File: src/rtl/split_parallel_to_serial_pkg.sv
// Shared definitions for the parallel/serial stream paths: lane state encoding,
// serial beat layout and the helpers that define where each field sits in a word.
package split_parallel_to_serial_pkg;

  // Per-lane serializer state
  typedef enum logic {
    LANE_IDLE  = 1'b0,
    LANE_SHIFT = 1'b1
  } lane_state_e;

  // One beat on a 1-bit valid/ready serial stream
  typedef struct packed {
    logic valid;
    logic data;
  } serial_beat_t;

  // Bit offset of a field inside the merged word: field 0 starts at bit 0,
  // field 1 starts directly above field 0.
  function automatic int field_offset(input int field_idx, input int width_1);
    return (field_idx == 0) ? 0 : width_1;
  endfunction

  // Bit-counter width for a lane of the given width; a 1-bit lane still gets a 1-bit counter.
  function automatic int cnt_width(input int lane_width);
    return $clog2((lane_width < 2) ? 2 : lane_width);
  endfunction

endpackage

File: src/rtl/split_parallel_to_serial_p2s.sv
// Single-lane serializer: loads an IN_WIDTH field on request and shifts it out
// LSB first on a 1-bit valid/ready stream, reporting idle once fully drained.
module parallel_to_serial
  import split_parallel_to_serial_pkg::*;
#(
  parameter int IN_WIDTH = 8
) (
  input  logic                clk,
  input  logic                aresetn,
  input  logic                load,
  input  logic [IN_WIDTH-1:0] load_data,
  output logic                idle,
  output logic                m_valid,
  input  logic                m_ready,
  output logic                m_data
);

  localparam int CW = cnt_width(IN_WIDTH);
  localparam logic [CW-1:0] LAST_CNT = CW'(IN_WIDTH - 1);

  lane_state_e         state_q, state_d;
  logic [IN_WIDTH-1:0] shift_q, shift_d;
  logic [CW-1:0]       cnt_q, cnt_d;

  // Next-state logic: load on request while idle, shift on each accepted beat
  always_comb begin
    state_d = state_q;
    shift_d = shift_q;
    cnt_d   = cnt_q;
    case (state_q)
      LANE_IDLE: begin
        if (load) begin
          state_d = LANE_SHIFT;
          shift_d = load_data;
          cnt_d   = '0;
        end
      end
      LANE_SHIFT: begin
        if (m_ready) begin
          shift_d = shift_q >> 1;
          cnt_d   = cnt_q + 1'b1;
          if (cnt_q == LAST_CNT) begin
            state_d = LANE_IDLE;
          end
        end
      end
      default: state_d = LANE_IDLE;
    endcase
  end

  // State, shift register and bit counter, cleared asynchronously
  always_ff @(posedge clk or negedge aresetn) begin
    if (!aresetn) begin
      state_q <= LANE_IDLE;
      shift_q <= '0;
      cnt_q   <= '0;
    end else begin
      state_q <= state_d;
      shift_q <= shift_d;
      cnt_q   <= cnt_d;
    end
  end

  assign idle    = (state_q == LANE_IDLE);
  assign m_valid = (state_q == LANE_SHIFT);
  assign m_data  = shift_q[0];

endmodule

File: src/rtl/split_parallel_to_serial.sv
// Accepts one parallel word, splits it into two fields and serializes each field
// on its own independent 1-bit stream; a new word is taken once both lanes are idle.
module split_parallel_to_serial
  import split_parallel_to_serial_pkg::*;
#(
  parameter int WIDTH_1  = 3,
  parameter int WIDTH_2  = 8,
  parameter int IN_WIDTH = WIDTH_1 + WIDTH_2
) (
  input  logic                clk,
  input  logic                aresetn,
  input  logic                s_valid,
  output logic                s_ready,
  input  logic [IN_WIDTH-1:0] s_data,
  output logic                m_valid_1,
  input  logic                m_ready_1,
  output logic                m_data_1,
  output logic                m_valid_2,
  input  logic                m_ready_2,
  output logic                m_data_2
);

  localparam int F1_LO = field_offset(0, WIDTH_1);
  localparam int F2_LO = field_offset(1, WIDTH_1);

  logic idle_1, idle_2;
  logic accept;

  // s_ready depends only on registered lane state, never on m_ready or s_valid
  assign s_ready = idle_1 && idle_2;
  assign accept  = s_valid && s_ready;

  parallel_to_serial #(.IN_WIDTH(WIDTH_1)) u_lane_1 (
    .clk       (clk),
    .aresetn   (aresetn),
    .load      (accept),
    .load_data (s_data[F1_LO +: WIDTH_1]),
    .idle      (idle_1),
    .m_valid   (m_valid_1),
    .m_ready   (m_ready_1),
    .m_data    (m_data_1)
  );

  parallel_to_serial #(.IN_WIDTH(WIDTH_2)) u_lane_2 (
    .clk       (clk),
    .aresetn   (aresetn),
    .load      (accept),
    .load_data (s_data[F2_LO +: WIDTH_2]),
    .idle      (idle_2),
    .m_valid   (m_valid_2),
    .m_ready   (m_ready_2),
    .m_data    (m_data_2)
  );

endmodule

File: config.mk
export PLATFORM = asap7
export DESIGN_NAME = split_parallel_to_serial
export DESIGN_NICKNAME = d
export VERILOG_FILES = /design/src/rtl/split_parallel_to_serial_pkg.sv /design/src/rtl/split_parallel_to_serial_p2s.sv /design/src/rtl/split_parallel_to_serial.sv
export SDC_FILE = /design/constraint.sdc
export NUM_CORES = 1
export LEC_CHECK = 0
export BUFFER_PORTS_ARGS = -buffer_cell BUFx2_ASAP7_75t_R
export CAP_MARGIN = 20
export CORE_MARGIN = 1
export CORE_UTILIZATION = 50
export CORNER = BC
export CTS_CLUSTER_SIZE = 24
export DETAILED_ROUTE_END_ITERATION = 16
export GPL_ROUTABILITY_DRIVEN = 0
export PLACE_DENSITY = 0.74
export SYNTH_ARGS = -nofsm -noshare
export SYNTH_HDL_FRONTEND = slang
export SYNTH_SLANG_ARGS = --single-unit
export TNS_END_PERCENT = 1
File: constraint.sdc
# times in ps, capacitances in fF
create_clock -name clk -period 390 [get_ports clk]
set_clock_uncertainty 20 [all_clocks]
set_input_delay 19.5 -clock clk [delete_from_list [all_inputs] [get_ports clk]]
set_output_delay 19.5 -clock clk [all_outputs]
set_load 2 [all_outputs]
---- Yosys cells after proc, flatten, opt, wreduce, memory -nomap -nowiden ----
Index checks and enable logic that the tools add are counted.
storage, ports and cells
  bits in registers ....................... 18
  bits in latches ......................... 0
  RAM bits ................................ 0
  bits in read-only memories .............. 0
  input port bits ......................... 16
  output and inout bits ................... 5
  memories ................................ 0
cells by class
  $add $sub $neg .......................... 2
  $mul .................................... 0
  div/mod/pow operators ................... 0
  $lt $le $gt $ge ......................... 0
  eq/ne operators ......................... 6
  shift-type cells ........................ 0
  muxes and demuxes ....................... 19
  bitwise operators ....................... 2
  reduce and logical (&&, ||, !) cells .... 4
operators by type and width
  cell                                                                     number
  8-bit two-way mux                                                        2
  8-bit case mux with 2 select lines                                       1
  3-bit two-way mux                                                        4
  3-bit case mux with 2 select lines                                       2
  1-bit two-way mux                                                        5
  2-bit two-way mux                                                        2
  2-bit by 1-bit inequality test with 1-bit output, second input constant  2
  2-bit inequality test, second input constant                             2
  1-bit case mux with 2 select lines                                       2
  2-bit case mux with 2 select lines                                       1
  2-bit AND reduction                                                      2
  3-bit by 1-bit adder with 3-bit output, second input constant            1
  3-bit equality test, second input constant                               1
  2-bit by 1-bit adder with 2-bit output, second input constant            1
  2-bit equality test, second input constant                               1
  1-bit logical AND                                                        2
  1-bit inverter                                                           2

---- Depth between registers and ports, before layout ----
Gate-level depths: netlist (run 1).
  depth after elaboration ................. 5
  gate-level depth with buffers ........... 5
  gate-level depth less buffers ........... 3

---- By module ----
Synthesis (run 1) repeated with hierarchy kept, for this count alone.
second synthesis, totals
  cells, all modules ...................... 97
  area, all modules ....................... 13.618 sq um
by module, submodules not included
  module                         instances  cells an instance  area an instance (sq um)  sequential area each (sq um)
  parallel_to_serial (u_lane_2)  1          57                 8.398                     4.549
  parallel_to_serial (u_lane_1)  1          38                 5.030                     2.274
  split_parallel_to_serial       1          2                  0.190                     0.000

---- Least setup slack after synthesis (run 1) ----
Ideal clock, no wire load.
  path type ............................... flip-flop to flip-flop
  start ................................... register u_lane_2.state_q, in the netlist u_lane_2.m_valid
  end ..................................... register u_lane_2.shift_q[2]
  setup time .............................. 14.7 ps
  arrival ................................. 124.1 ps
  data required time ...................... 355.3 ps
  path slack .............................. 231.2 ps
  cell stages (with the launch flop) ...... 6
  buffers on the path ..................... 2
  clock period less this slack ............ 158.8 ps
  cells stage by stage .................... DFFASRHQNx1 BUFx6f NAND3x2 BUFx6f OA211x2 AO31x2
between the ends
  word-level cells in the longest chain between the ends .. 5
  elaborated cells between the ends (all ways) .. 7
RTL lines
  what                                                        line                                source
  from (decl)                                                 split_parallel_to_serial_p2s.sv:21  lane_state_e state_q, state_d;
  from (signal assigned)                                      split_parallel_to_serial_p2s.sv:58  state_q <= state_d;
  1-bit inverter                                              n/a
  1-bit logical AND                                           split_parallel_to_serial.sv:30      assign s_ready = idle_1 && idle_2;
  1-bit logical AND                                           split_parallel_to_serial.sv:31      assign accept = s_valid && s_ready;
  2-bit by 1-bit inequality test with 1-bit output (no line)  n/a
  2-bit AND reduction (no line)                               n/a
  to (signal assigned)                                        split_parallel_to_serial_p2s.sv:59  shift_q <= shift_d;
  to (decl)                                                   split_parallel_to_serial_p2s.sv:22  logic [IN_WIDTH-1:0] shift_q, shift_d;
Several ways; a longest one is shown, not always the timed one.
A chain may end at the register's enable or synchronous reset.

---- Worst setup path after layout (run 1) ----
  start ................................... register u_lane_2.state_q, in the netlist u_lane_2.m_valid
  end ..................................... register u_lane_2.shift_q[7]
The elaborated chain is that of the path after synthesis.

==> flow_summary.yaml, run 1 <==
outcome:
  outcome: "complete, but fails checks"
  failed_checks: "hold timing"
worst_setup_path:
  critPathCaptureType: "flip-flop"
  rr_endpoint: "u_lane_2.shift_q[7]$_DFFE_PN0P_"
  cp_data_required_time_ps: 391
  setup.worst_path.start_class: "flip-flop"
  crit_path_top_delay_cell: "DFFASRHQNx1_ASAP7_75t_R"
  cpPeakStageDelay_ps: 105
  worst_r2r_path_depth: 4
  path_delay_family: "flip-flops"
  regToRegStartpoint: "u_lane_2.m_valid$_DFF_PN0_"
  regToRegSetupSlack_ps: 139
  worstSetupPathType: "flip-flop to flip-flop"
  start_point_of_the_critical_path: "u_lane_2.m_valid$_DFF_PN0_"
  worst-path-buf-inv: 1
  critical_path_arrival_ps: 252
  critical_path.cell_chain: "NAND3x2 > OA21x2 > AO32x1 > BUFx2"
  crit_path_max_fanout: 25
sta:
  post_layout_minimum_cycle_time_ps: 251
  fmaxAchievable_mhz: 3980
  hold_slack_ps: -0.0278
  unrepaired_setup_endpoints_after_global_routing: "no"
  setup_viol: 0
  worst_pin_slew_ps: 153
  hold_viol: 1
  finalSetupTns_ps: 0
  maxSlewHeadroom_pct: 52.1
  post_route_fraction_of_the_period_consumed_by_the_critical_path_pct: 64.5
  final-max-slew-violation-count: 0
final_layout:
  post_route_cells_drive_above_1_share_pct: 46.6
  layout_common_cells: "43 x BUFx2_ASAP7_75t_R, 18 x DFFASRHQNx1_ASAP7_75t_R, 18 x TIEHIx1_ASAP7_75t_R"
  num-fill-cells: 160
  antenna-diode-count: 0
  finish.net_count: 178
  layout_overhead_on_the_synthesized_area_pct: 28.5
  layout_commonest_cell: "BUFx2_ASAP7_75t_R"
flow_run:
  maxCapViolCount: 0
clock_tree:
  cts_sinks: 18
  cts-resized-gates: 0
  htree_levels: 1
  clkTransAtPathRegs_ps: 24
  cts_made_buffers: 3
  clk-insertion-delay-late_ps: 33
  cts_root_buf: "BUFx2_ASAP7_75t_R"
  clk_path_buf_depth: 2
  tritoncts_clock_tree: "built"
yosys:
  ys_seq_area_share_pct: 43.7
  ys_types: 28
  synth.avg_cell_area_um2: 0.147
  syn-cell-area_um2: 15.6
  ys_seq_elements: 18
  syn_inst: 106
  synth_warnings: 1
pwr:
  design_power_total_uw: 383
  cell_internal_pwr_uw: 241
  power.share.clock_pct: 11.5
  swShare_pct: 37.1
  power_per_cell_area_nw_per_um2: 19100
  power_switching_uw: 142
  vdd.ir_drop.worst_mv: 9.28
  combinationalPowerShare_pct: 46.7
  power.leakage_nw: 9.59
  power_frac_seq_pct: 41.8
place:
  hpwlAfterDp_um: 202
  io_buffer_count: 20
floorplanning:
  die_h_um: 7.59
  die_x_um: 7.59
  design.core.area_um2: 29.7
  floorplan.rows: 20
  pin_count: 21
  die_area_um2: 57.5
  initial_utilization_pct: 52.5
global_routing:
  grt_pass1_wl_um: 483
  grt-ovfl-total: 0
  gr-usage-all-layers_pct: 6.23
  grt_max_degree: 26
  first_global_vias: 1208
routing:
  via_per_inst: 5.95
  initial_drc_count: 57
  wire_per_inst_um: 1.37
  drt_wl_total_um: 276
  drc: 0
  firstDrtPassIters: 2
  routed-via-count: 1196
  ant_nets: 0
worst_hold_path:
  holdPathStages: 5
  hp-class: "primary input to flip-flop"
  worstHoldStart: "s_data[6]"
  holdPathEnd: "u_lane_2.shift_q[3]$_DFFE_PN0P_"
final cells by class:
type / instances / area (um^2) / area share, %
flip-flops and latches: 18 / 6.82 / 34.0
repair buffers: 40 / 2.92 / 14.5
clock buffers: 4 / 0.394 / 1.96
inverters: 16 / 0.729 / 3.64
well taps: 40 / 1.17 / 5.82
tie cells: 18 / 0.787 / 3.93
multi-input cells: 65 / 7.23 / 36.1
state kept, by name, indices dropped and copies added (netlist names):
register          count
u_lane_2.cnt_q        3
u_lane_2.shift_q      8
u_lane_2.m_valid      1
u_lane_1.cnt_q        2
u_lane_1.shift_q      3
u_lane_1.m_valid      1
per-layer routing:
layer  vias to the layer above  track usage [%]  wire, um
M7                           -                0         0
M6                           0                0         0
M5                           0             1.89        11
M4                          14             2.14        22
M3                          63             13.3       140
M2                         656             13.0       101
M1                         463                -         -
power by group through the flow:
stage          logic [mW]  clock network [mW]  registers [mW]
2_1_floorplan       0.183                   0           0.139
3_5_place_dp        0.173                   0           0.162
3_3_place_gp        0.171                   0           0.161
6_report            0.179              0.0439           0.160
4_1_cts             0.179              0.0439           0.160
5_1_grt             0.186              0.0462           0.163
synth_stat cells:
cell type | count | area (um^2)
BUFx2_ASAP7_75t_R | 1 | 0.0729
NAND3x2_ASAP7_75t_R | 1 | 0.292
AO211x2_ASAP7_75t_R | 1 | 0.233
OR3x1_ASAP7_75t_R | 5 | 0.437
AND4x1_ASAP7_75t_R | 4 | 0.408
BUFx6f_ASAP7_75t_R | 4 | 0.583
BUFx4f_ASAP7_75t_R | 1 | 0.117
AO21x1_ASAP7_75t_R | 5 | 0.437
OR3x4_ASAP7_75t_R | 1 | 0.131
NOR3x1_ASAP7_75t_R | 1 | 0.160
OA21x2_ASAP7_75t_R | 8 | 0.816
TIEHIx1_ASAP7_75t_R | 1 | 0.0437
AND5x1_ASAP7_75t_R | 1 | 0.117
AO32x1_ASAP7_75t_R | 1 | 0.117
AO21x2_ASAP7_75t_R | 1 | 0.102
OA211x2_ASAP7_75t_R | 11 | 1.28
AND3x2_ASAP7_75t_R | 1 | 0.102
AO221x1_ASAP7_75t_R | 1 | 0.146
AND2x2_ASAP7_75t_R | 1 | 0.0875
AOI21x1_ASAP7_75t_R | 6 | 0.700
AND3x4_ASAP7_75t_R | 1 | 0.204
AND3x1_ASAP7_75t_R | 5 | 0.437
NAND2x1_ASAP7_75t_R | 7 | 0.612
INVx1_ASAP7_75t_R | 14 | 0.612
INVx2_ASAP7_75t_R | 2 | 0.117
DFFASRHQNx1_ASAP7_75t_R | 18 | 6.82
AO31x2_ASAP7_75t_R | 1 | 0.233
OR2x2_ASAP7_75t_R | 2 | 0.175
worst reg2reg max path, stage by stage (launching register included):
cell and delay (ps):
DFFASRHQNx1_ASAP7_75t_R 105, NAND3x2_ASAP7_75t_R 55, OA21x2_ASAP7_75t_R 27, AO32x1_ASAP7_75t_R 20
BUFx2_ASAP7_75t_R 13
kinds of logic (layout without fill, tap and decap cells):
logic type | count (synthesis) | after routing | synth area share, %
DFF | 18 | 18 | 43.7
other | 1 | 18 | 0.280
and+or+nand+nor | 30 | 30 | 20.3
buffers and inverters | 22 | 60 | 9.63
AOI/OAI and AO/OA | 35 | 35 | 26.1
how the worst max path moves through the flow:
stage                                      end  slack, ps  cells after the start
2_1_floorplan  u_lane_2.shift_q[2]$_DFFE_PN0P_        231                      5
3_3_place_gp   u_lane_2.shift_q[2]$_DFFE_PN0P_        155                      3
3_5_place_dp   u_lane_2.shift_q[2]$_DFFE_PN0P_        152                      3
4_1_cts        u_lane_2.shift_q[7]$_DFFE_PN0P_        143                      4
5_1_grt        u_lane_2.shift_q[7]$_DFFE_PN0P_        135                      4
6_report       u_lane_2.shift_q[7]$_DFFE_PN0P_        139                      4
metrics by stage:
| step | hold WS, ps | std cells | util [%] | cell area [um^2] | worst slack, ps |
|---|---|---|---|---|---|
| 6_report | -0.0278 | 201 | 67.4 | 20.0 | 139 |
| 5_1_grt | 0.591 | 201 | 67.4 | 20.0 | 135 |
| 4_1_cts | 0.290 | 201 | 67.4 | 20.0 | 143 |
| 3_5_place_dp | 7.54 | 177 | 61.2 | 18.2 | 152 |
| 3_3_place_gp | 7.48 | 177 | 61.2 | 18.2 | 155 |
| 2_1_floorplan | -17.4 | 123 | - | 16.3 | 231 |
what timing repair did:
| item | 4_1_cts | 5_1_grt |
|---|---|---|
| hold buffers | 20 | 0 |
| setup buffers | 0 | 0 |
| endpoints found under the hold margin | 33 | 0 |
Power figures use the tool's default switching activity.
==> run 2, diff against run 1 <==
Settings changed: PLACE_DENSITY 0.74 to 0.76.
Clock period 390 ps to 230 ps, I/O delays scaled along.
==> flow_summary.yaml, run 2 (synthesis results as in run 1) <==
outcome:
  outcome: "finished, final reports clean"
routing:
  firstDrtPassIters: 2
  via_per_inst: 5.70
  drc: 0
  drt_wl_total_um: 287
  wire_per_inst_um: 1.34
  initial_drc_count: 48
  routed-via-count: 1220
  ant_nets: 0
worst_setup_path:
  critical_path.cell_chain: "INVx2 > AO21x1 > AO31x2"
  worstSetupPathType: "flip-flop to flip-flop"
  setup.worst_path.start_class: "flip-flop"
  cpPeakStageDelay_ps: 68
  crit_path_top_delay_cell: "DFFASRHQNx1_ASAP7_75t_R"
  crit_path_max_fanout: 10
  path_delay_family: "flip-flops"
  critical_path_arrival_ps: 194
  cp_data_required_time_ps: 231
  critPathCaptureType: "flip-flop"
  worst-path-buf-inv: 1
clock_tree:
  htree_levels: 1
  tritoncts_clock_tree: "built"
  clk_path_buf_depth: 2
  clkTransAtPathRegs_ps: 23
  cts_made_buffers: 3
  cts_post_setup_buffers_inserted: 0
  cts_root_buf: "BUFx2_ASAP7_75t_R"
  cts_sinks: 18
  cts-resized-gates: 0
  clk-insertion-delay-late_ps: 33
floorplanning:
  floorplan.rows: 20
  die_x_um: 7.59
  die_area_um2: 57.5
  design.core.area_um2: 29.7
  initial_utilization_pct: 52.5
  pin_count: 21
  die_h_um: 7.59
global_routing:
  grt_pass1_wl_um: 506
  first_global_vias: 1195
  gr-usage-all-layers_pct: 6.58
  grt-ovfl-total: 0
  grt_max_degree: 20
sta:
  post_route_fraction_of_the_period_consumed_by_the_critical_path_pct: 84.0
  setup_viol: 0
  finalSetupTns_ps: 0
  fmaxAchievable_mhz: 5170
  hold_slack_ps: 1.94
  worst_pin_slew_ps: 63.2
  final-max-slew-violation-count: 0
  hold_viol: 0
  maxSlewHeadroom_pct: 80.3
  unrepaired_setup_endpoints_after_global_routing: "no"
  post_layout_minimum_cycle_time_ps: 193
final_layout:
  register_area_um2: 6.82
  multi_input_area_um2: 7.23
  layout_overhead_on_the_synthesized_area_pct: 34.8
  num-fill-cells: 164
  largest_register: "u_lane_2.shift_q"
  antenna-diode-count: 0
  finish.net_count: 191
  post_route_cells_drive_above_1_share_pct: 50.6
  top_regs: "u_lane_2.shift_q: 8 flops, u_lane_1.shift_q: 3 flops, u_lane_2.cnt_q: 3 flops"
  layout_common_cells: "54 x BUFx2_ASAP7_75t_R, 18 x DFFASRHQNx1_ASAP7_75t_R, 18 x TIEHIx1_ASAP7_75t_R"
  layout_commonest_cell: "BUFx2_ASAP7_75t_R"
  largest_register_ffs: 8
pwr:
  power_per_cell_area_nw_per_um2: 31400
  power.leakage_nw: 10.2
  vdd.ir_drop.worst_mv: 16.2
worst_hold_path:
  hp-class: "primary input to flip-flop"
place:
  io_buffer_count: 20
  hpwlAfterDp_um: 201
flow_run:
  maxCapViolCount: 0
[run 2: worst paths after layout]
| check | cells after the start | slack [ps] | to | from |
|---|---|---|---|---|
| worst max-delay path | 3 | 37 | u_lane_2.shift_q[2]$_DFFE_PN0P_ | u_lane_2.m_valid$_DFF_PN0_ |
| worst min-delay path | 5 | 2 | u_lane_1.shift_q[0]$_DFFE_PN0P_ | s_data[0] |
| worst max register to register | 3 | 37 | u_lane_2.shift_q[2]$_DFFE_PN0P_ | u_lane_2.m_valid$_DFF_PN0_ |
| worst min register to register | 2 | 30 | u_lane_2.shift_q[0]$_DFFE_PN0P_ | u_lane_2.shift_q[1]$_DFFE_PN0P_ |
| max in group asynchronous | 5 | 168 | u_lane_2.shift_q[6]$_DFFE_PN0P_ | aresetn |
| min in group asynchronous | 5 | 7 | u_lane_2.cnt_q[2]$_DFFE_PN0P_ | aresetn |
[run 2: layout make-up]
class / instances / area share [%]
Tap cell: 40 / 5.55
Tie cell: 18 / 3.74
Multi-Input combinational cell: 65 / 34.4
Sequential cell: 18 / 32.5
Timing Repair Buffer: 53 / 18.5
Clock buffer: 4 / 1.87
Inverter: 16 / 3.47
[run 2: timing repair]
item	in CTS	in global routing
endpoints found under the setup margin	0	0
hold buffers	30	1
hold endpoints to repair	36	1
[run 2: layer usage]
metal | vias to the layer above | global-route usage (%) | wire [um]
M1 | 489 | - | -
M2 | 646 | 15.0 | 109
M3 | 72 | 13.5 | 142
M4 | 13 | 1.92 | 27
M5 | 0 | 1.67 | 9
M6 | 0 | 0 | 0
M7 | - | 0 | 0
[run 2: tightest hold or removal path: cells and delay by family]
family                 cells  cell delay (ps)
buffers and inverters      3               28
AND/OR/NAND/NOR            2               29
[run 2: through the flow]
stage / total power [mW] / std cells / setup WS (ps) / utilization [%] / area (um^2)
floorplan: 0.547 / 123 / 71.2 / - / 16.3
global placement: 0.568 / 179 / 43.0 / 61.8 / 18.4
detailed placement: 0.574 / 179 / 40.2 / 61.8 / 18.4
CTS: 0.661 / 213 / 37.3 / 70.4 / 21.0
global route: 0.684 / 214 / 30.0 / 70.7 / 21.0
finish: 0.661 / 214 / 36.7 / 70.7 / 21.0
[run 2: power breakdown]
part | total, mW | switching (mW) | internal, mW
Sequential | 0.251 | 0.0494 | 0.201
Combinational | 0.336 | 0.157 | 0.179
Clock | 0.0740 | 0.0368 | 0.0372
==> run 3, diff against run 2 <==
Settings changed: PLACE_DENSITY 0.76 to 0.74.
Clock period 230 ps to 180 ps, I/O delays scaled along.
==> flow_summary.yaml, run 3 (synthesis results as in run 1) <==
worst_hold_path:
  worstHoldStart: "s_data[7]"
  holdPathStages: 6
  holdPathEnd: "u_lane_2.shift_q[4]$_DFFE_PN0P_"
  hp-class: "primary input to flip-flop"
sta:
  hold_slack_ps: 1.22
  post_layout_minimum_cycle_time_ps: 176
  setup_viol: 0
  maxSlewHeadroom_pct: 81.0
  fmaxAchievable_mhz: 5680
  final-max-slew-violation-count: 0
  post_route_fraction_of_the_period_consumed_by_the_critical_path_pct: 97.7
  finalSetupTns_ps: 0
  hold_viol: 0
  unrepaired_setup_endpoints_after_global_routing: "no"
  worst_pin_slew_ps: 60.8
final_layout:
  layout_overhead_on_the_synthesized_area_pct: 39.7
  antenna-diode-count: 0
  layout_common_cells: "59 x BUFx2_ASAP7_75t_R, 18 x DFFASRHQNx1_ASAP7_75t_R, 18 x TIEHIx1_ASAP7_75t_R"
  post_route_cells_drive_above_1_share_pct: 53.3
  top_regs: "u_lane_2.shift_q: 8 flops, u_lane_1.shift_q: 3 flops, u_lane_2.cnt_q: 3 flops"
  finalCoreUtilization_pct: 73.3
  instances_no_fill: 224
  largest_register_ffs: 8
  num-fill-cells: 169
  finish.net_count: 202
  largest_register: "u_lane_2.shift_q"
  layout_commonest_cell: "BUFx2_ASAP7_75t_R"
floorplanning:
  die_h_um: 7.59
  initial_utilization_pct: 52.5
  die_x_um: 7.59
  die_area_um2: 57.5
  pin_count: 21
  floorplan.rows: 20
  design.core.area_um2: 29.7
global_routing:
  gr-usage-all-layers_pct: 7.10
  grt_max_degree: 19
  grt-ovfl-total: 0
  grt_pass1_wl_um: 532
  first_global_vias: 1248
worst_setup_path:
  regToRegStartpoint: "u_lane_2.m_valid$_DFF_PN0_"
  rr_endpoint: "u_lane_2.cnt_q[1]$_DFFE_PN0P_"
  critical_path_arrival_ps: 177
  worstSetupPathType: "flip-flop to flip-flop"
  regToRegSetupSlack_ps: 4
  critPathCaptureType: "flip-flop"
  cp_data_required_time_ps: 181
  crit_path_max_fanout: 14
  setup.worst_path.start_class: "flip-flop"
  worst_r2r_path_depth: 4
pwr:
  power_frac_seq_pct: 36.9
  cell_internal_pwr_uw: 532
  power_switching_uw: 315
  design_power_total_uw: 847
  swShare_pct: 37.1
  power.leakage_nw: 10.8
  combinationalPowerShare_pct: 55.1
  power_per_cell_area_nw_per_um2: 38900
  vdd.ir_drop.worst_mv: 19.7
  power.share.clock_pct: 8.1
place:
  io_buffer_count: 20
  hpwlAfterDp_um: 205
  placedCellCount: 183
routing:
  ant_nets: 0
  m3_length_um: 152
  routed-via-count: 1328
  m4RoutedLength_um: 29
  firstDrtPassIters: 4
  wire_per_inst_um: 1.41
  drc: 0
  initial_drc_count: 38
  drt_wl_total_um: 316
  via_per_inst: 5.93
  wl_m2_um: 113
clock_tree:
  htree_levels: 1
  clk-insertion-delay-late_ps: 33
  cts_made_buffers: 3
  cts_sinks: 18
  clk_path_buf_depth: 2
  tritoncts_clock_tree: "built"
  cts_root_buf: "BUFx2_ASAP7_75t_R"
  clkTransAtPathRegs_ps: 22
  cts-resized-gates: 0
outcome:
  outcome: "finished, final reports clean"
flow_run:
  maxCapViolCount: 0
## run 3: cell types whose count changed in the layout (fill, tap and decap cells not counted), sizes merged
cell / change
BUF: +10
## run 3: how the worst max path moves through the flow
stage	startpoint	end	slack, ps	cells after the start
final	u_lane_2.m_valid$_DFF_PN0_	u_lane_2.cnt_q[1]$_DFFE_PN0P_	4	4
after floorplan	u_lane_2.m_valid$_DFF_PN0_	u_lane_2.shift_q[2]$_DFFE_PN0P_	21	5
after detailed placement	u_lane_2.m_valid$_DFF_PN0_	u_lane_2.cnt_q[1]$_DFFE_PN0P_	5	4
after global routing	u_lane_2.m_valid$_DFF_PN0_	s_ready	0.2	3
after global placement	u_lane_2.m_valid$_DFF_PN0_	u_lane_2.cnt_q[1]$_DFFE_PN0P_	7	4
after CTS	u_lane_2.m_valid$_DFF_PN0_	u_lane_2.cnt_q[1]$_DFFE_PN0P_	2	4
## run 3: critical path, cell delays in order, from the launching register on
cell and delay [ps]:
DFFASRHQNx1_ASAP7_75t_R 59, BUFx6f_ASAP7_75t_R 22, NAND3x2_ASAP7_75t_R 19, OA21x2_ASAP7_75t_R 23, AO211x2_ASAP7_75t_R 20
## run 3: layout make-up
| cell class | count | area, um^2 | area share [%] |
|---|---|---|---|
| Multi-Input combinational cell | 65 | 7.23 | 33.2 |
| Sequential cell | 18 | 6.82 | 31.3 |
| Timing Repair Buffer | 64 | 4.84 | 22.2 |
| Tap cell | 40 | 1.17 | 5.35 |
| Tie cell | 18 | 0.787 | 3.61 |
| Inverter | 16 | 0.729 | 3.34 |
| Clock buffer | 3 | 0.219 | 1.00 |
## run 3: power groups by stage
stage	logic, mW	clock network (mW)	registers, mW
after floorplan	0.397	0	0.301
after global placement	0.429	0	0.319
after detailed placement	0.431	0	0.321
after CTS	0.460	0.0687	0.312
after global routing	0.486	0.0729	0.317
final	0.466	0.0682	0.312
## run 3: metrics by stage
| step | setup slack (ps) | instance area, um^2 |
|---|---|---|
| floorplan | 21.2 | 16.3 |
| global placement | 6.61 | 18.8 |
| detailed placement | 5.14 | 18.8 |
| CTS | 2.42 | 21.7 |
| global route | 0.196 | 21.8 |
| finish | 4.10 | 21.8 |
## run 3: timing repair
item	CTS	global route
hold buffers	36	0
endpoints found under the hold margin	34	0
cloned	0	0
pin swaps	0	1
setup buffers	1	1
endpoints found under the setup margin	2	5
## run 3: routing by layer
layer,up-vias,GRT usage [%],share of wire [%]
M1,510,-,-
M2,711,15.1,36
M3,86,13.8,48
M4,19,2.07,9.2
M5,2,4.00,6.3
M6,0,0,0
M7,-,0,0
